==> src/rtl/cpu_pkg.sv <==
// Shared CPU definitions: datapath widths, ALU op_code encodings, the zero
// register address, the ID/EX payload struct and the forwarding-hit helper.
package cpu_pkg;

    localparam int unsigned DATA_W  = 32;
    localparam int unsigned RADDR_W = 5;
    localparam int unsigned OP_W    = 5;
    localparam int unsigned SHAMT_W = 5;

    // ALU op_code encodings
    localparam logic [OP_W-1:0] OP_ADD  = OP_W'(0);
    localparam logic [OP_W-1:0] OP_SUB  = OP_W'(1);
    localparam logic [OP_W-1:0] OP_AND  = OP_W'(2);
    localparam logic [OP_W-1:0] OP_OR   = OP_W'(3);
    localparam logic [OP_W-1:0] OP_XOR  = OP_W'(4);
    localparam logic [OP_W-1:0] OP_NOR  = OP_W'(5);
    localparam logic [OP_W-1:0] OP_SLT  = OP_W'(6);
    localparam logic [OP_W-1:0] OP_SLTU = OP_W'(7);
    localparam logic [OP_W-1:0] OP_SLL  = OP_W'(8);
    localparam logic [OP_W-1:0] OP_SRL  = OP_W'(9);
    localparam logic [OP_W-1:0] OP_SRA  = OP_W'(10);
    localparam logic [OP_W-1:0] OP_LUI  = OP_W'(11);
    localparam logic [OP_W-1:0] OP_NOP  = OP_W'(12);

    // op_code inserted for bubbles; the ALU produces 0 for it
    localparam logic [OP_W-1:0] NOP_OP = OP_NOP;

    localparam logic [RADDR_W-1:0] REG_ZERO = '0;

    // Contents of the ID/EX pipeline register
    typedef struct packed {
        logic               valid;
        logic [OP_W-1:0]    op_code;
        logic [SHAMT_W-1:0] shamt;
        logic               reg_write;
        logic               mem_read;
        logic [RADDR_W-1:0] rd_addr;
        logic [RADDR_W-1:0] rs_addr;
        logic [RADDR_W-1:0] rt_addr;
        logic [DATA_W-1:0]  rs_data;
        logic [DATA_W-1:0]  rt_data;
    } id_ex_t;

    // Empty slot: everything zero except the ALU nop op_code
    function automatic id_ex_t bubble();
        id_ex_t b;
        b         = '0;
        b.op_code = NOP_OP;
        return b;
    endfunction

    // A writing producer forwards to a consumer address unless it targets r0
    function automatic logic fwd_hit(input logic               we,
                                     input logic [RADDR_W-1:0] src_addr,
                                     input logic [RADDR_W-1:0] dst_addr);
        return we && (src_addr != REG_ZERO) && (src_addr == dst_addr);
    endfunction

endpackage

==> src/rtl/id_ex_stage_if.sv <==
// Bus between decode, the forwarding sources and the ID/EX stage.
//   master: decode / hazard-control / EX-MEM / MEM-WB side (drives id_*,
//           stall, flush, exmem_*, memwb_*; observes the ALU-facing outputs)
//   slave : the ID/EX stage itself
interface id_ex_stage_if;
    import cpu_pkg::*;

    logic               id_valid;
    logic [DATA_W-1:0]  id_rs_data;
    logic [DATA_W-1:0]  id_rt_data;
    logic [RADDR_W-1:0] id_rs_addr;
    logic [RADDR_W-1:0] id_rt_addr;
    logic [RADDR_W-1:0] id_rd_addr;
    logic [OP_W-1:0]    id_op_code;
    logic [SHAMT_W-1:0] id_shamt;
    logic               id_reg_write;
    logic               id_mem_read;

    logic               stall;
    logic               flush;

    logic               exmem_reg_write;
    logic [RADDR_W-1:0] exmem_rd_addr;
    logic [DATA_W-1:0]  exmem_result;
    logic               memwb_reg_write;
    logic [RADDR_W-1:0] memwb_rd_addr;
    logic [DATA_W-1:0]  memwb_result;

    logic [DATA_W-1:0]  alu_reg1;
    logic [DATA_W-1:0]  alu_reg2;
    logic [OP_W-1:0]    alu_op_code;
    logic [SHAMT_W-1:0] alu_shamt;
    logic [RADDR_W-1:0] ex_rd_addr;
    logic               ex_reg_write;
    logic               ex_mem_read;
    logic               ex_valid;
    logic               load_use_stall;

    modport master (
        output id_valid, id_rs_data, id_rt_data, id_rs_addr, id_rt_addr,
               id_rd_addr, id_op_code, id_shamt, id_reg_write, id_mem_read,
               stall, flush,
               exmem_reg_write, exmem_rd_addr, exmem_result,
               memwb_reg_write, memwb_rd_addr, memwb_result,
        input  alu_reg1, alu_reg2, alu_op_code, alu_shamt,
               ex_rd_addr, ex_reg_write, ex_mem_read, ex_valid, load_use_stall
    );

    modport slave (
        input  id_valid, id_rs_data, id_rt_data, id_rs_addr, id_rt_addr,
               id_rd_addr, id_op_code, id_shamt, id_reg_write, id_mem_read,
               stall, flush,
               exmem_reg_write, exmem_rd_addr, exmem_result,
               memwb_reg_write, memwb_rd_addr, memwb_result,
        output alu_reg1, alu_reg2, alu_op_code, alu_shamt,
               ex_rd_addr, ex_reg_write, ex_mem_read, ex_valid, load_use_stall
    );

endinterface

==> src/rtl/fwd_mux.sv <==
// Single-operand forwarding selector.
//   operand_addr / stored_data : register address and value held in ID/EX
//   exmem_* / memwb_*          : later-stage producers
//   operand_c                  : operand the ALU should use (combinational)
// EX/MEM is the younger producer, so it wins when both match.
module fwd_mux
    import cpu_pkg::*;
(
    input  logic [RADDR_W-1:0] operand_addr,
    input  logic [DATA_W-1:0]  stored_data,
    input  logic               exmem_reg_write,
    input  logic [RADDR_W-1:0] exmem_rd_addr,
    input  logic [DATA_W-1:0]  exmem_result,
    input  logic               memwb_reg_write,
    input  logic [RADDR_W-1:0] memwb_rd_addr,
    input  logic [DATA_W-1:0]  memwb_result,
    output logic [DATA_W-1:0]  operand_c
);

    // Priority select: EX/MEM, then MEM/WB, then the stored register value
    always_comb begin
        operand_c = stored_data;
        if (fwd_hit(exmem_reg_write, exmem_rd_addr, operand_addr)) begin
            operand_c = exmem_result;
        end else if (fwd_hit(memwb_reg_write, memwb_rd_addr, operand_addr)) begin
            operand_c = memwb_result;
        end
    end

endmodule

==> src/rtl/id_ex_stage.sv <==
// ID/EX pipeline register feeding the ALU, with operand forwarding,
// load-use hazard detection, downstream stall and branch/jump flush.
//   clk, rst : rising-edge clock, asynchronous active-high reset
//   bus      : slave side of id_ex_stage_if (decode inputs, stall/flush,
//              forwarding sources in; ALU operands, ex_* fields and
//              load_use_stall out)
// alu_reg1/alu_reg2 and load_use_stall are combinational; every other
// output is taken directly from the pipeline register.
module id_ex_stage
    import cpu_pkg::*;
(
    input  logic         clk,
    input  logic         rst,
    id_ex_stage_if.slave bus
);

    id_ex_t q;
    id_ex_t d;
    id_ex_t captured;

    logic [DATA_W-1:0] fwd_rs;
    logic [DATA_W-1:0] fwd_rt;
    logic              lu_hazard;

    // Forwarded operands for rs and rt
    fwd_mux u_fwd_rs (
        .operand_addr    (q.rs_addr),
        .stored_data     (q.rs_data),
        .exmem_reg_write (bus.exmem_reg_write),
        .exmem_rd_addr   (bus.exmem_rd_addr),
        .exmem_result    (bus.exmem_result),
        .memwb_reg_write (bus.memwb_reg_write),
        .memwb_rd_addr   (bus.memwb_rd_addr),
        .memwb_result    (bus.memwb_result),
        .operand_c       (fwd_rs)
    );

    fwd_mux u_fwd_rt (
        .operand_addr    (q.rt_addr),
        .stored_data     (q.rt_data),
        .exmem_reg_write (bus.exmem_reg_write),
        .exmem_rd_addr   (bus.exmem_rd_addr),
        .exmem_result    (bus.exmem_result),
        .memwb_reg_write (bus.memwb_reg_write),
        .memwb_rd_addr   (bus.memwb_rd_addr),
        .memwb_result    (bus.memwb_result),
        .operand_c       (fwd_rt)
    );

    // Load in EX whose destination is read by the instruction in decode.
    // Masked during stall/flush: the decode slot is not advancing anyway.
    always_comb begin
        lu_hazard = 1'b0;
        if (q.valid && q.mem_read && (q.rd_addr != REG_ZERO) && bus.id_valid &&
            ((q.rd_addr == bus.id_rs_addr) || (q.rd_addr == bus.id_rt_addr))) begin
            lu_hazard = !bus.stall && !bus.flush;
        end
    end

    // Decode-stage fields as they would be captured
    always_comb begin
        captured           = '0;
        captured.valid     = bus.id_valid;
        captured.op_code   = bus.id_op_code;
        captured.shamt     = bus.id_shamt;
        captured.reg_write = bus.id_reg_write;
        captured.mem_read  = bus.id_mem_read;
        captured.rd_addr   = bus.id_rd_addr;
        captured.rs_addr   = bus.id_rs_addr;
        captured.rt_addr   = bus.id_rt_addr;
        captured.rs_data   = bus.id_rs_data;
        captured.rt_data   = bus.id_rt_data;
    end

    // Next-state selection: flush > stall > load-use bubble > capture.
    // A stall refreshes the operands so a producer retiring mid-stall
    // is not lost once it leaves the forwarding window.
    always_comb begin
        d = q;
        if (bus.flush) begin
            d = bubble();
        end else if (bus.stall) begin
            d.rs_data = fwd_rs;
            d.rt_data = fwd_rt;
        end else if (lu_hazard) begin
            d = bubble();
        end else begin
            d = captured;
        end
    end

    // Pipeline register
    always_ff @(posedge clk or posedge rst) begin
        if (rst) begin
            q <= bubble();
        end else begin
            q <= d;
        end
    end

    assign bus.alu_reg1       = fwd_rs;
    assign bus.alu_reg2       = fwd_rt;
    assign bus.alu_op_code    = q.op_code;
    assign bus.alu_shamt      = q.shamt;
    assign bus.ex_rd_addr     = q.rd_addr;
    assign bus.ex_reg_write   = q.reg_write;
    assign bus.ex_mem_read    = q.mem_read;
    assign bus.ex_valid       = q.valid;
    assign bus.load_use_stall = lu_hazard;

endmodule

==> src/flat_wrapper.sv <==
// flat-port wrapper written by rule: the top's interface ports become plain ports
module id_ex_stage_flat import cpu_pkg::*;
  (clk, rst, bus_id_valid, bus_id_rs_data, bus_id_rt_data, bus_id_rs_addr, bus_id_rt_addr, bus_id_rd_addr, bus_id_op_code, bus_id_shamt, bus_id_reg_write, bus_id_mem_read, bus_stall, bus_flush, bus_exmem_reg_write, bus_exmem_rd_addr, bus_exmem_result, bus_memwb_reg_write, bus_memwb_rd_addr, bus_memwb_result, bus_alu_reg1, bus_alu_reg2, bus_alu_op_code, bus_alu_shamt, bus_ex_rd_addr, bus_ex_reg_write, bus_ex_mem_read, bus_ex_valid, bus_load_use_stall);
  id_ex_stage_if bus_i ();
  input  logic clk;
  input  logic rst;
  input wire logic [$bits(bus_i.id_valid)-1:0] bus_id_valid;
  input wire logic [$bits(bus_i.id_rs_data)-1:0] bus_id_rs_data;
  input wire logic [$bits(bus_i.id_rt_data)-1:0] bus_id_rt_data;
  input wire logic [$bits(bus_i.id_rs_addr)-1:0] bus_id_rs_addr;
  input wire logic [$bits(bus_i.id_rt_addr)-1:0] bus_id_rt_addr;
  input wire logic [$bits(bus_i.id_rd_addr)-1:0] bus_id_rd_addr;
  input wire logic [$bits(bus_i.id_op_code)-1:0] bus_id_op_code;
  input wire logic [$bits(bus_i.id_shamt)-1:0] bus_id_shamt;
  input wire logic [$bits(bus_i.id_reg_write)-1:0] bus_id_reg_write;
  input wire logic [$bits(bus_i.id_mem_read)-1:0] bus_id_mem_read;
  input wire logic [$bits(bus_i.stall)-1:0] bus_stall;
  input wire logic [$bits(bus_i.flush)-1:0] bus_flush;
  input wire logic [$bits(bus_i.exmem_reg_write)-1:0] bus_exmem_reg_write;
  input wire logic [$bits(bus_i.exmem_rd_addr)-1:0] bus_exmem_rd_addr;
  input wire logic [$bits(bus_i.exmem_result)-1:0] bus_exmem_result;
  input wire logic [$bits(bus_i.memwb_reg_write)-1:0] bus_memwb_reg_write;
  input wire logic [$bits(bus_i.memwb_rd_addr)-1:0] bus_memwb_rd_addr;
  input wire logic [$bits(bus_i.memwb_result)-1:0] bus_memwb_result;
  output wire logic [$bits(bus_i.alu_reg1)-1:0] bus_alu_reg1;
  output wire logic [$bits(bus_i.alu_reg2)-1:0] bus_alu_reg2;
  output wire logic [$bits(bus_i.alu_op_code)-1:0] bus_alu_op_code;
  output wire logic [$bits(bus_i.alu_shamt)-1:0] bus_alu_shamt;
  output wire logic [$bits(bus_i.ex_rd_addr)-1:0] bus_ex_rd_addr;
  output wire logic [$bits(bus_i.ex_reg_write)-1:0] bus_ex_reg_write;
  output wire logic [$bits(bus_i.ex_mem_read)-1:0] bus_ex_mem_read;
  output wire logic [$bits(bus_i.ex_valid)-1:0] bus_ex_valid;
  output wire logic [$bits(bus_i.load_use_stall)-1:0] bus_load_use_stall;
  assign bus_i.id_valid = bus_id_valid;
  assign bus_i.id_rs_data = bus_id_rs_data;
  assign bus_i.id_rt_data = bus_id_rt_data;
  assign bus_i.id_rs_addr = bus_id_rs_addr;
  assign bus_i.id_rt_addr = bus_id_rt_addr;
  assign bus_i.id_rd_addr = bus_id_rd_addr;
  assign bus_i.id_op_code = bus_id_op_code;
  assign bus_i.id_shamt = bus_id_shamt;
  assign bus_i.id_reg_write = bus_id_reg_write;
  assign bus_i.id_mem_read = bus_id_mem_read;
  assign bus_i.stall = bus_stall;
  assign bus_i.flush = bus_flush;
  assign bus_i.exmem_reg_write = bus_exmem_reg_write;
  assign bus_i.exmem_rd_addr = bus_exmem_rd_addr;
  assign bus_i.exmem_result = bus_exmem_result;
  assign bus_i.memwb_reg_write = bus_memwb_reg_write;
  assign bus_i.memwb_rd_addr = bus_memwb_rd_addr;
  assign bus_i.memwb_result = bus_memwb_result;
  assign bus_alu_reg1 = bus_i.alu_reg1;
  assign bus_alu_reg2 = bus_i.alu_reg2;
  assign bus_alu_op_code = bus_i.alu_op_code;
  assign bus_alu_shamt = bus_i.alu_shamt;
  assign bus_ex_rd_addr = bus_i.ex_rd_addr;
  assign bus_ex_reg_write = bus_i.ex_reg_write;
  assign bus_ex_mem_read = bus_i.ex_mem_read;
  assign bus_ex_valid = bus_i.ex_valid;
  assign bus_load_use_stall = bus_i.load_use_stall;
  id_ex_stage u_core (.clk(clk), .rst(rst), .bus(bus_i));
endmodule
==> config.mk <==
export PLATFORM = ihp-sg13g2
export DESIGN_NAME = id_ex_stage_flat
export DESIGN_NICKNAME = d
export VERILOG_FILES = /design/src/rtl/cpu_pkg.sv /design/src/rtl/id_ex_stage_if.sv /design/src/rtl/fwd_mux.sv /design/src/rtl/id_ex_stage.sv /design/src/flat_wrapper.sv
export SDC_FILE = /design/constraint.sdc
export NUM_CORES = 1
export LEC_CHECK = 0
export BUFFER_PORTS_ARGS = -buffer_cell sg13g2_buf_2
export CAP_MARGIN = 20
export CORE_AREA = 18 18 164 167
export CTS_CLUSTER_SIZE = 8
export DETAILED_ROUTE_END_ITERATION = 8
export DIE_AREA = 0 0 182 185
export GPL_TIMING_DRIVEN = 0
export PLACE_DENSITY_LB_ADDON = 0.05
export SYNTH_ARGS = -nofsm -noshare
export SYNTH_HDL_FRONTEND = slang
export SYNTH_SLANG_ARGS = --single-unit
export TNS_END_PERCENT = 10
==> constraint.sdc <==
create_clock -name clk -period 3 [get_ports clk]
set_input_delay 0.3 -clock clk [delete_from_list [all_inputs] [get_ports clk]]
set_output_delay 0.3 -clock clk [all_outputs]
set_load 0.005 [all_outputs]
# After elaboration in Yosys (flattened, before gate mapping)
# Index checks and enable logic that the tools add are counted.
# W data, S select, Z words.
dict set report word_totals {
  register_bits 92
  out_inout_bits 83
}
dict set report op_classes {
  reduce_logical 17
  n_eq_ne 7
  mux 9
}
# operator count
set ops {}
lappend ops {{$mux W92} 2}
lappend ops {{$mux W32} 4}
lappend ops {{$mux W64} 1}
lappend ops {{$eq A5 B5 Y1} 6}
lappend ops {{$mux W28} 1}
lappend ops {{$reduce_bool A5 Y1} 3}
lappend ops {{$logic_and A1 B1 Y1} 11}
lappend ops {{$logic_not A1 Y1} 2}
lappend ops {{$ne A2 B1 Y1 const B} 1}
lappend ops {{$logic_or A1 B1 Y1} 1}
lappend ops {{$mux W1} 1}

# Longest topological paths before layout
# Gate-level depths: netlist (run 1).
dict set report logic_depth {
  word_depth 8
  mapped_depth 8
  mapped_depth_nobuf 5
}

# Hierarchy
# Synthesis (run 1) repeated with hierarchy kept, for this count alone.
dict set report hier_totals {
  hier_cells 970
  area_unflattened_um2 14703.9
}
# module n_inst area_per_inst_um2 cells_each
set by_module_without_submodules {}
lappend by_module_without_submodules {id_ex_stage 1 11401.7 788}
lappend by_module_without_submodules {fwd_mux 2 1651.1 91}

# Worst setup path after synthesis (run 1)
# OpenSTA, ideal clock, no wires.
dict set report synth_timing {
  kind {in2out}
  startpoint {input bus_exmem_rd_addr[2]}
  endpoint {output bus_alu_reg1[10]}
  arrival_time_ns 1.120
  t_required_ns 2.700
  path_slack_ns 1.580
  path_stages 7
  path_cell_list {or2_1 > a221oi_1 > and2_1 > buf_4 > buf_4 > buf_1 > a21oi_1}
}
dict set report synth_between {
  elab_chain_len 4
  elab_cells_between_ends 5
  classes_between {eq/ne: 1; mux: 1; reduce/logical: 3}
}
# element line_no
set synth_rtl {}
lappend synth_rtl {{from (decl)} flat_wrapper.sv:20} ;# input wire logic [$bits(bus_i.exmem_rd_addr)-1:0] bus_exmem_rd_addr;
lappend synth_rtl {{$reduce_bool A5 Y1} cpu_pkg.sv:56} ;# return we && (src_addr != REG_ZERO) && (src_addr == dst_addr);
lappend synth_rtl {{$logic_and A1 B1 Y1} cpu_pkg.sv:56}
lappend synth_rtl {{$logic_and A1 B1 Y1 (*)} cpu_pkg.sv:56}
lappend synth_rtl {{$mux W32 (*)} fwd_mux.sv:23} ;# if (fwd_hit(exmem_reg_write, exmem_rd_addr, operand_addr)) begin
lappend synth_rtl {{to (decl)} flat_wrapper.sv:25} ;# output wire logic [$bits(bus_i.alu_reg1)-1:0] bus_alu_reg1;
# Every way passes the cells marked *; elsewhere a longest branch is shown, timed or not.

# Final worst setup path (run 1)
dict set report layout_timing {
  startpoint {register u_core.q[71] (netlist name)}
  endpoint {output bus_alu_reg1[14]}
}
dict set report layout_between {
  elab_chain_len 4
  elab_cells_between_ends 6
  classes_between {eq/ne: 2; mux: 2; reduce/logical: 2}
}
# element line_no
set layout_rtl {}
lappend layout_rtl {{from (decl)} id_ex_stage.sv:17} ;# id_ex_t q;
lappend layout_rtl {{from (signal assigned)} id_ex_stage.sv:95} ;# q <= bubble();
lappend layout_rtl {{$eq A5 B5 Y1} cpu_pkg.sv:56}
lappend layout_rtl {{$logic_and A1 B1 Y1} cpu_pkg.sv:56}
lappend layout_rtl {{$mux W32} fwd_mux.sv:25} ;# end else if (fwd_hit(memwb_reg_write, memwb_rd_addr, operand_addr)) begin
lappend layout_rtl {{$mux W32 (*)} fwd_mux.sv:23}
# Marks and branches as above.

==> results.txt, run 1 <==
The most used flip-flop cell after synthesis is dfrbpq_1. The starting density of the core came out at 53.9%. The count of cells along the worst register-to-register path is 9. The net switching power is 0.000707 W.

The number of stages on the worst hold path is 2. The final critical-path share of the clock period is ~83%. The routed design uses about 3.0 mm of Metal4 wire. The placed wire-length estimate is about 31 mm.

The part of the total power dissipated in sequential elements is 50.9%. The cell area that synthesis handed to floorplanning was approximately 12000 um^2. The uppermost layer routed is Metal5. The die boundary width came out at 182 um. The checks that failed: fanout limit.

Leaving out fill and tap cells, the most frequent cell in the layout is buf_2. For this block, the via count after detailed routing is 7709. The post-synthesis area per instance is approximately 14 um^2. Measured against its own limit, the worst slew margin works out to 88.8%.

The number of distinct library cells after synthesis came out at 25. The repair_antennas step left the layout with diodes totalling 0. The count of final hold-check violations is 0.

The share of total power in the clock network is 34.6%. The worst hold path terminates at u_core.bus.alu_op_code[3]. The area growth from synthesis to layout is 32.6%.

The pin count of the biggest net entering global routing is 17. The wire length of the first global-routing pass came out at 56.2 mm. Global routing used 14.9% of the available tracks. The final clock skew is 0.00382 ns. The mux cell area share after synthesis came out at 0%.

The number of DRC violations after detailed-routing iteration 0 is 559. The number of clock buffers added by TritonCTS is 17. The number of global-route vias before repair came out at 7743.

The flow ran to the end, but the final reports show violations. The maximum clock path buffer count came out at 2. The count of buffers added on input and output ports is ~250. The number of levels in the clock H-tree came out at 4. The synthesized design contains between 90 and 100 register bits. The number of fill cells in the layout came out at 1104. For this run, the top clock speed supported by timing is 404 MHz. The post-route minimum period is ~2.5 ns. Leaving out fill and tap cells, the most frequent cells in the layout are buf_2, o21ai_1, buf_1, dfrbpq_1, inv_1. The footprint of the multi-input gates came out at 5900 um^2. The worst register-to-register path ends at u_core.q[58]. Across all hold checks on the routed design, the worst slack comes to around 0.14 ns. The kind of start point of the critical path is a register.

The overflow left after global routing is 0. The number of nets produced by synthesis is 997. The required time at the endpoint of the critical path came out at roughly 2.7 ns. Setup repair after global routing left no endpoint under its margin. The amount of wire on Metal3 after detailed routing is 17.2 mm. The dominant combinational cell family by area after synthesis is compound AO/OA/AOI/OAI gates.

The power density normalized to cell area is 227 nW/um^2. The row count came out at 39. The worst hold path begins at bus_id_op_code[3]. The number of non-filler instances in the completed layout came out at 1195. In the routed design, unresolved DRC markers number 0.

The biggest fanout along the worst timing path is 8. The transition time at the pin with the least slew margin is 0.281 ns. The buffers inserted during post-CTS setup optimization came out at 0.

The ratio of cells with drive above 1 in the final layout is between 20% and 30%. The number of nets with antenna violations after detailed routing came out at 0. The hold-fix buffer count after cts is 0. The count of warnings emitted by yosys came out at 1. Routability-driven placement finished with a final weighted congestion of approximately 0.6. The critical register-to-register path startpoint is u_core.q[71].

STA classifies the critical path endpoint as an output pin. The share of synthesized cell area in and, or, nand and nor gates is approximately 17%. The number of antenna violations at the first check in global routing came to 0.

The data arrival time of the worst path came out at 2.18 ns. The number of well taps is 0. The internal power of the cells is 0.00277 W. The worst setup path is of the reg -> out kind. The max-slew violation count came out at 0.

The clock input transition at the sequential cells of the worst setup and hold paths is 0.03 ns. The total of max-cap violations is 0. The total die area is ~34000 um^2.

Dividing the detail-routed wire length by the instance count gives 31.9 um. The reg2reg setup slack is 1.26 ns. The complex-gate fraction of the synthesized area came out at 31.1%. In this run the clock root is driven by a buf_8. Clock latency on the worst-skew pair, taken at its later pin, is 0.30 ns. The number of max-fanout violations in the final report was 1.

The total number of nets in the final design is 1365. The total of cells resized after clock tree synthesis is 0. The proportion of total power due to net switching is 20.4%. The cell total after placement is 1174. The area of the core region came out at 21400 um^2.

The number of instances in the synthesized netlist is just over 800. The final design utilization came out at 71.4%. The number of failing setup endpoints in the final timing report is 0. Summing all flip-flop and latch instances after layout gives between 4000 and 5000 um^2.

The most critical setup path has its startpoint at u_core.q[71]. The worst hold path belongs to the class in -> reg. The largest voltage drop on the vdd net is between 10000 and 15000 uV.

After detailed routing, the number of vias per cell comes to 6.45. 255 I/O pins were placed. The xor and xnor fraction of the mapped netlist area is 3.39%. The total leakage power is 476 nW. The share of total power dissipated in combinational logic is 14.5%.

The overall die height is 185 um. Sequential cells were found to cover 39.0% of the synthesized design area. TritonCTS built the clock tree.

The aggregate routed wire length is roughly 38 mm. The sum of negative setup slack is 0 ns. The number of clock sinks seen by CTS is 92.

The first-pass iteration count of the detailed router came out at 5. The routed length on Metal2 is 17.9 mm.
==> sequential cells by signal (all words and copies together) (netlist names) <==
name and count:
u_core.bus.ex_rd_addr 5, u_core.bus.ex_reg_write 1, u_core.q 74, u_core.bus.ex_valid 1, u_core.bus.alu_op_code 5, u_core.bus.ex_mem_read 1
u_core.bus.alu_shamt 5
==> cell families after synthesis <==
| logic type | Yosys count |
|---|---|
| buffers and inverters | 162 |
| and+or+nand+nor | 189 |
| xor gates and xnor gates | 27 |
| DFF | 92 |
| AOI/OAI and AO/OA | 355 |
==> synth_stat cells, types with 3 or more instances <==
cell,count,area [um^2]
inv_1,64,348
a221oi_1,67,973
nor3_1,3,27.2
and3_1,60,762
buf_1,77,559
xor2_1,21,305
and2_1,67,608
nor4_1,6,65.3
buf_2,13,118
xnor2_1,6,87.1
nor2_1,4,29.0
nand2_1,35,254
buf_4,8,116
a21oi_1,66,599
or2_1,3,27.2
o21ai_1,221,2000
dfrbpq_1,92,4510
==> worst max path at each step <==
stage                     slack [ns]                        end  cells past startpoint
after global placement          0.15               u_core.q[41]                      2
after global routing            0.34           bus_alu_reg1[14]                     11
final                           0.52           bus_alu_reg1[14]                     11
after detailed placement        0.69           bus_alu_reg1[14]                     12
after floorplan                 0.90  u_core.bus.alu_op_code[0]                      1
after CTS                       0.53           bus_alu_reg1[14]                     11
==> routing by layer <==
layer	up-vias	global-route usage, %
Metal1	3748	-
Metal3	454	23.6
Metal4	8	1.14
Metal2	3499	36.9
Metal5	-	0
==> per-stage QoR <==
step / instance area, um^2 / worst slack, ns / total power, W
2_1_floorplan: 11600 / 0.904 / 0.00201
4_1_cts: 15300 / 0.526 / 0.00347
3_5_place_dp: 14500 / 0.687 / 0.00228
6_report: 15300 / 0.523 / 0.00347
3_3_place_gp: 13900 / 0.150 / 0.00225
5_1_grt: 15300 / 0.340 / 0.00357
==> power groups by stage <==
stage               Sequential, W  Clock (W)  Combinational [W]
floorplan                 0.00178          0           0.000234
global placement          0.00179          0           0.000460
detailed placement        0.00178          0           0.000495
CTS                       0.00177    0.00121           0.000498
global route              0.00177    0.00125           0.000549
finish                    0.00177    0.00120           0.000503
==> cell type report <==
| class | instances | area share [%] |
|---|---|---|
| Buffer | 98 | 5.18 |
| Inverter | 64 | 2.27 |
| Sequential cell | 92 | 29.4 |
| Multi-Input combinational cell | 571 | 38.5 |
| Clock buffer | 17 | 4.89 |
| Timing Repair Buffer | 349 | 19.5 |
| Clock inverter | 4 | 0.142 |
==> worst max-delay path, stage by stage, from the launching register on <==
cell and delay [ns]:
dfrbpq_1 0.22, or2_1 0.12, a221oi_1 0.16, and2_1 0.12, buf_4 0.09, buf_1 0.19
buf_4 0.16, buf_1 0.18, buf_1 0.16, buf_1 0.23, a21oi_1 0.14, buf_2 0.10
Note: power is estimated with default switching activity, not from simulation.
==> inputs of run 2 (changes only) <==
--- a/config.mk
+++ b/config.mk
@@ -5,12 +5,13 @@
 export SDC_FILE = /design/constraint.sdc
 export NUM_CORES = 1
 export LEC_CHECK = 0
+export ABC_AREA = 1
 export BUFFER_PORTS_ARGS = -buffer_cell sg13g2_buf_2
 export CAP_MARGIN = 20
-export CORE_AREA = 18 18 164 167
+export CORE_AREA = 18 18 168 171
 export CTS_CLUSTER_SIZE = 8
 export DETAILED_ROUTE_END_ITERATION = 8
-export DIE_AREA = 0 0 182 185
+export DIE_AREA = 0 0 186 189
 export GPL_TIMING_DRIVEN = 0
 export PLACE_DENSITY_LB_ADDON = 0.05
 export SYNTH_ARGS = -nofsm -noshare
==> constraint.sdc (replaced) <==
create_clock -name clk -period 2.5 [get_ports clk]
set_input_delay 0.25 -clock clk [delete_from_list [all_inputs] [get_ports clk]]
set_output_delay 0.25 -clock clk [all_outputs]
set_load 0.005 [all_outputs]
==> run 2 against run 1 <==
Against the previous run:
- clock power up 18%
- the run still ends with fanout limit unresolved
- die area is 4.4% higher
- critical path type unchanged
- hold slack got worse by 0.025 ns
- core utilization down 4.8 points
- first-iteration DRC count fell by 38%
- register-to-register slack worse by 0.33 ns
- combinational power rose by 6.2%
- highest routed layer is now Metal4
- power grew 18%
==> results.txt, run 2 <==
The sequential area share after synthesis is 39.4% (+0.35 points). The total via count in the routed design came to 6864 (-11%). The number of flip-flops under the largest register name came to 74 (unchanged). The post-route minimum period came out at roughly 2.0 ns. The cell total after placement is 1205 (+2.6%).

The cell area after placement came to 14300 um^2 (-1.6%). The complex-gate fraction of the synthesized area was 0.285% (-31 points). The total leakage power is 560 nW (+17%).

The cell area after layout was 15100 um^2 (-1.5%). The path class of the lowest-slack min-delay path is in -> reg. The transition time at the pin with the least slew margin came out at 0.268 ns (-0.0134 ns).

The largest voltage drop on the vdd net came out at 11000 uV (+0.74%). The number of nets produced by synthesis is 1046 (+4.9%). The number of nets with antenna violations after detailed routing is 0 (unchanged). The maximum clock frequency came out at 497 MHz. The number of non-filler instances in the completed layout is 1226 (+2.6%). The mux cell area share after synthesis is 0% (unchanged).

The number of DRC violations after detailed routing came to 0 (unchanged). The number of register bits inferred by synthesis came out at 92 (unchanged). The placed wire-length estimate is 27.9 mm (-11%). The worst-case headroom to the max-slew limit came out at 89.3% (+0.54 points). Setup repair after global routing left no endpoint under its margin. The final reports fail on fanout limit. The dominant combinational cell family by area after synthesis is simple AND/OR/NAND/NOR gates.

The flow ran to the end, but the final reports show violations. The pin count of the biggest net entering global routing is 17 (unchanged). The area of the core region came out at 22600 um^2 (+5.6%).

The count of buffers from port buffering is 254 (unchanged). The maximum clock path buffer count is 2 (unchanged). The post-synthesis area per instance is 13.1 um^2 (-6.4%). The number of antenna diodes is 0 (unchanged). The placer's final routability congestion estimate is 0.580 (-4.3%). The clock latency on the worst-skew pair came out at 0.30 ns (about the same). The per-cell via count in the routed design is 5.60 (-13%). The count of warnings emitted by yosys came out at 1 (unchanged).

The top-area cell type share of the netlist area came out at 39.4% (+0.35 points). The total die area came out at 35200 um^2 (+4.4%). In the synthesized netlist the dominant register cell turns out to be dfrbpq_1. The number of distinct library cells after synthesis is 22 (-12%). The worst-case setup margin in the final layout is 0.489 ns (-0.0342 ns). The hold-fix buffer count after cts is 0 (unchanged). After layout, the worst path uses between 80 and 90% of the clock period.

The xor and xnor fraction of the mapped netlist area is 3.68% (+0.28 points). The row count came out at 40 (+2.6%). The share of synthesized cell area in and, or, nand and nor gates is 47.9% (+31 points). The number of instances in the synthesized netlist was 874 (+5.9%). The mapped cell area came out at 11500 um^2 (-0.88%). The global-route total usage across every layer came out at 12.6% (-2.4 points). The number of max-fanout violations in the final report is 1 (unchanged). The count of final hold-check violations is 0 (unchanged). By area the synthesized netlist is led by dfrbpq_1, nand3_1, nand2_1, nand2_2, and2_1. The number of clock sinks seen by CTS is 92 (unchanged). The critical path is of the reg -> out type. The commonest cells after synthesis are nand3_1, nand2_1, dfrbpq_1. The number of global-route vias before repair came out at 7311 (-5.6%). The number of failing setup endpoints in the final timing report is 0 (unchanged). The root buffer cell chosen for the clock tree is buf_8.

The overflow left after global routing is 0 (unchanged). The overall die height came out at 189 um (+2.2%). Counting flops per register, the top entry is u_core.q. The ratio of cells with drive above 1 in the final layout was 30.7% (+5.9 points).

The most common cell in the synthesized netlist is nand3_1. The post-synthesis to final-layout area growth is 31.7%. The post-placement setup slack is 0.616 ns (-0.0719 ns). In the layout the commonest cells are nand3_1, buf_2, nand2_1, buf_1, dfrbpq_1. The final clock skew came out at 0.00412 ns (+0.000299 ns).

The wire length of the first global-routing pass is 49.8 mm (-11%). The number of levels in the clock H-tree is 4 (unchanged). The die boundary width was 186 um (+2.2%). The biggest fanout along the worst timing path is 8 (unchanged). The first-pass iteration count of the detailed router is 4 (-1). TritonCTS built the clock tree. The total of cells resized after clock tree synthesis is 0 (unchanged). The leading area contributor after synthesis is dfrbpq_1. The total of max-cap violations is 0 (unchanged). The aggregate routed wire length came out at 33.5 mm (-12%). The number of buffers created by CTS came out at 17 (unchanged). The library cell used most frequently in the layout, excluding fill and tap cells, is nand3_1.

The number of DRC violations after detailed-routing iteration 0 came out at 347 (-38%). The detailed-route wire length per cell is 27.3 um (-14%). The starting density of the core is 50.6% (-3.3 points). The number of top-level pins came out at 255 (unchanged).

The clock input transition at the sequential cells of the worst setup and hold paths is 0.03 ns (about the same). The power density normalized to cell area is 271 nW/um^2 (+19%). The total number of nets in the final design came out at 1396 (+2.3%). The buffers inserted during post-CTS setup optimization is 0 (unchanged).

STA classifies the critical path startpoint as a register. The required time at the endpoint of the critical path came to 2.25 ns (-0.45 ns). The data arrival time of the worst path came out at 1.76 ns (-0.42 ns). The max-slew violation count is 0 (unchanged). The number of antenna violations at the first check in global routing is 0 (unchanged). The number of well taps was 0 (unchanged).

The worst setup path is captured at an output pin.
## run 2: metrics by stage
stage | hold WS (ns) | util (%) | setup TNS [ns] | power (W)
after floorplan | 0.269 | - | 0 | 0.00241
after global placement | 0.279 | 60.7 | -29.16 | 0.00266
after detailed placement | 0.282 | 63.2 | 0 | 0.00268
after CTS | 0.0982 | 66.6 | 0 | 0.00410
after global routing | 0.0958 | 66.6 | 0 | 0.00421
final | 0.118 | 66.6 | 0 | 0.00408
## run 2: power breakdown
part	total, W	switching (W)	internal (W)
combinational	0.000534	0.000268	0.000266
clock	0.00142	0.000460	0.000962
sequential	0.00213	0.0000303	0.00210
total	0.00408	0.000758	0.00332
## run 2: final timing paths
kind / start / to / slack, ns / cells after the start
max in group asynchronous: rst / u_core.q[53] / 1.54 / 5
worst max-delay path: u_core.q[65] / bus_alu_reg2[26] / 0.49 / 11
min in group asynchronous: rst / u_core.q[9] / 0.57 / 4
worst min-delay path: bus_id_op_code[0] / u_core.bus.alu_op_code[0] / 0.12 / 3
worst max register to register: u_core.bus.ex_rd_addr[3] / u_core.q[40] / 0.93 / 12
worst min register to register: u_core.bus.alu_op_code[4] / u_core.bus.alu_op_code[4] / 0.29 / 2
## run 2: cells by family (layout without fill, tap and decap cells)
family / after synthesis / in the layout
and+or+nand+nor: 630 / 630
buffers and inverters: 120 / 472
DFF: 92 / 92
xor gates and xnor gates: 29 / 29
AOI/OAI and AO/OA: 3 / 3
## run 2: worst max-delay path, cell delays in order, from the launching register on
cell and delay (ns):
dfrbpq_1 0.22, xnor2_1 0.11, nand3_1 0.11, nor2b_2 0.08
buf_8 0.10, nand2_2 0.15, buf_8 0.13, buf_1 0.19
nand2_2 0.06, nand3_1 0.13, and2_1 0.11, buf_2 0.08
## run 2: area by class of cell
| cell class | count | area (um^2) |
|---|---|---|
| multi-input cells | 662 | 5940 |
| clock buffers | 17 | 749 |
| repair buffers | 331 | 2860 |
| fillers | 1261 | 7560 |
| flip-flops and latches | 92 | 4510 |
| plain buffers | 80 | 786 |
| inverters | 40 | 221 |
| clock inverters | 4 | 21.8 |
## run 2: layer usage
layer / up-vias / GRT usage, % / wire length (um)
Metal1: 3618 / - / -
Metal2: 3109 / 30.4 / 17200
Metal3: 137 / 20.8 / 15400
Metal4: 0 / 0 / 840
Metal5: - / 0 / 0
==> inputs of run 3 (changes only) <==
--- a/config.mk
+++ b/config.mk
@@ -8,10 +8,10 @@
 export ABC_AREA = 1
 export BUFFER_PORTS_ARGS = -buffer_cell sg13g2_buf_2
 export CAP_MARGIN = 20
-export CORE_AREA = 18 18 168 171
+export CORE_AREA = 18 18 176 179
 export CTS_CLUSTER_SIZE = 8
 export DETAILED_ROUTE_END_ITERATION = 8
-export DIE_AREA = 0 0 186 189
+export DIE_AREA = 0 0 194 197
 export GPL_TIMING_DRIVEN = 0
 export PLACE_DENSITY_LB_ADDON = 0.05
 export SYNTH_ARGS = -nofsm -noshare
==> constraint.sdc (replaced) <==
create_clock -name clk -period 1.8 [get_ports clk]
set_input_delay 0.18 -clock clk [delete_from_list [all_inputs] [get_ports clk]]
set_output_delay 0.18 -clock clk [all_outputs]
set_load 0.005 [all_outputs]
==> run 3 against run 2 <==
Against the previous run:
- the flow still finishes with violations (fanout limit)
- combinational power rose by 46%
- die area grew 8.7%
- design area is 3.9% higher
- highest routed layer unchanged
- clock skew up 0.0012 ns
- core utilization shrank 3.9 points
- critical path depth down 1
- clock power increased by 39%
- worst setup slack got worse by 0.45 ns
==> results.txt, run 3 (synthesized netlist as in run 2, its figures left out) <==
The final design utilization is 62.7% (-3.9 points). The number of non-filler instances in the completed layout came out at 1256 (+2.4%). The total number of nets in the final design is 1426 (+2.1%). CTS placed an instance of buf_8 at the clock tree root. The pin count of the biggest net entering global routing is 17 (unchanged). The ratio of cells with drive above 1 in the final layout was 33.2% (+2.5 points).

The biggest fanout along the worst timing path came out at 8 (unchanged). The delay of the slowest cell on the worst path is 0.19 ns (-0.03 ns). The overall die height came out at 197 um (+4.2%). The placer's final routability congestion estimate came out at 0.557 (-4.0%). The number of well taps is 0 (unchanged). The detailed-route wire length per cell came out at 27.8 um (+1.7%).

The count of final hold-check violations was 0 (unchanged). The startpoint identified for the worst hold timing path is bus_id_reg_write. The hold slack came to 0.0465 ns (-0.0711 ns).

The total via count in the routed design came to 6902 (+0.55%). The critical register-to-register path startpoint is u_core.q[66]. The worst-case headroom to the max-slew limit is 89.4% (+0.13 points). The number of stages on the worst hold path is 3 (unchanged).

The checks that failed: fanout limit. The number of levels in the clock H-tree came out at 4 (unchanged). The number of buffers created by CTS came out at 17 (unchanged). Walking the worst path, the cells encountered are xor2_1, nor2_1, nor2b_2, buf_8, buf_2, buf_1, nand3_1, nand3_1, and2_1, buf_2. Setup repair after global routing could not meet its margin everywhere. The cell total after placement is 1205 (unchanged). The die boundary width is 194 um (+4.3%). The reg2reg setup slack is 0.13 ns (-0.80 ns). STA classifies the critical path startpoint as a register.

The critical path in this run is classified as reg -> out. The final clock skew is 0.00537 ns (+0.00125 ns). The endpoint identified for the worst register-to-register timing path is u_core.q[14].

The number of fill cells in the layout came out at 1436 (+14%). The total of max-cap violations is 0 (unchanged). The starting density of the core is 45.8% (-4.8 points). The most frequent standard cell in the layout excluding fill and tap cells is buf_2. The largest voltage drop on the vdd net came out at 11500 uV (+4.9%).

The sum of negative setup slack is 0 ns (unchanged). The number of DRC violations after detailed-routing iteration 0 is 305 (-12%). The row count came to 42 (+5.0%). The total die area came to 38200 um^2 (+8.7%).

The clock latency on the worst-skew pair is 0.30 ns (about the same). The total leakage power is 675 nW (+21%). The clock input transition at the sequential cells of the worst setup and hold paths came to 0.03 ns (about the same). The count of buffers from port buffering came out at 254 (unchanged).

The aggregate routed wire length is 34.9 mm (+4.2%). The maximum clock path buffer count came out at 2 (unchanged). The wire length of the first global-routing pass was 50.2 mm (+0.84%). The number of max-fanout violations in the final report came out at 1 (unchanged). The number of DRC violations after detailed routing came to 0 (unchanged). The run finished, with violations left. The maximum clock frequency is between 500 and 600 MHz. The required time at the endpoint of the critical path was 1.62 ns (-0.63 ns).

The number of antenna diodes came out at 0 (unchanged). STA classifies the critical path endpoint as an output pin. The data arrival time of the worst path came to 1.59 ns (-0.17 ns). The number of top-level pins is 255 (unchanged).

TritonCTS built the clock tree. The number of antenna violations at the first check in global routing is 0 (unchanged). The area of the core region was 25000 um^2 (+10%). The path with the worst hold slack has its endpoint at u_core.bus.ex_reg_write. The number of flip-flops under the largest register name came to 74 (unchanged). Leaving out fill and tap cells, the most frequent cells in the layout are buf_2, nand3_1, nand2_1, buf_1, dfrbpq_1.

The number of global-route vias before repair is 7157 (-2.1%). The register with the most flip-flops in the final layout is u_core.q. After layout, the minimum clock period comes to 1.77 ns.

Dividing the final minimum period by the clock period gives a little over nine tenths. The transition time at the pin with the least slew margin is 0.265 ns (-0.00328 ns). The count of cells along the worst register-to-register path is 18 (+6). The first-pass iteration count of the detailed router is 4 (unchanged). The max-slew violation count is 0 (unchanged). The global-route total usage across every layer came to 11.7% (-0.84 points). On the critical path, the stage with the largest delay is an instance of dfrbpq_2.

The per-cell via count in the routed design came out at 5.50 (-1.8%). Compared with the post-synthesis result, the final layout area differs by 36.9%. The number of clock sinks seen by CTS came out at 92 (unchanged).

The number of nets with antenna violations after detailed routing came to 0 (unchanged). The power density normalized to cell area came out at 365 nW/um^2 (+35%). The total power consumption of the routed design came to 0.00572 W (+40%). The path class of the lowest-slack min-delay path is in -> reg. The number of failing setup endpoints in the final timing report is 0 (unchanged). The placed wire-length estimate came out at 28.5 mm (+2.1%).

The overflow left after global routing is 0 (unchanged).
[run 3: per-stage QoR]
stage               cell area, um^2  setup WS [ns]
global placement              13800          0.119
finish                        15700         0.0343
global route                  15700        -0.0585
detailed placement            14300         0.0938
floorplan                     11500          0.609
CTS                           15200        0.00109
[run 3: power breakdown]
group | internal, W | switching [W] | total, W
Clock | 0.00134 | 0.000644 | 0.00198
Sequential | 0.00292 | 0.0000429 | 0.00296
Combinational | 0.000394 | 0.000383 | 0.000777
Total | 0.00465 | 0.00107 | 0.00572
[run 3: how the worst max path moves through the flow]
stage	startpoint	to	cells past startpoint
3_5_place_dp	bus_memwb_rd_addr[3]	bus_alu_reg2[16]	11
6_report	u_core.q[66]	bus_alu_reg2[8]	10
4_1_cts	u_core.q[66]	bus_alu_reg2[7]	11
2_1_floorplan	rst	u_core.bus.alu_op_code[0]	1
5_1_grt	u_core.q[67]	bus_alu_reg2[8]	12
3_3_place_gp	rst	u_core.q[6]	2
[run 3: cell type report]
class	count	area [um^2]	area share [%]
Sequential cell	92	4530	28.9
Clock inverter	4	21.8	0.139
Timing Repair Buffer	361	3360	21.4
Multi-Input combinational cell	662	5950	38.0
Inverter	40	230	1.47
Clock buffer	17	749	4.78
Buffer	80	836	5.34
[run 3: routing by layer]
layer	vias to the layer above	track usage (%)	wire length, um
Metal1	3674	-	-
Metal2	3092	28.6	18400
Metal3	136	19.0	15400
Metal4	0	0.194	1100
Metal5	-	0	0
[run 3: repair_timing]
item | in CTS | in global routing
pin swaps | 1 | 17
setup buffers | 5 | 25
endpoints found under the setup margin | 49 | 52
hold buffers | 0 | 0
gates resized for setup | 24 | 41
[run 3: critical path: cells and delay by family, from the launching register on]
kind                   cells  cell delay [ns]
AND/OR/NAND/NOR            5             0.55
buffers and inverters      4             0.44
flip-flops                 1             0.19
XOR/XNOR                   1             0.10
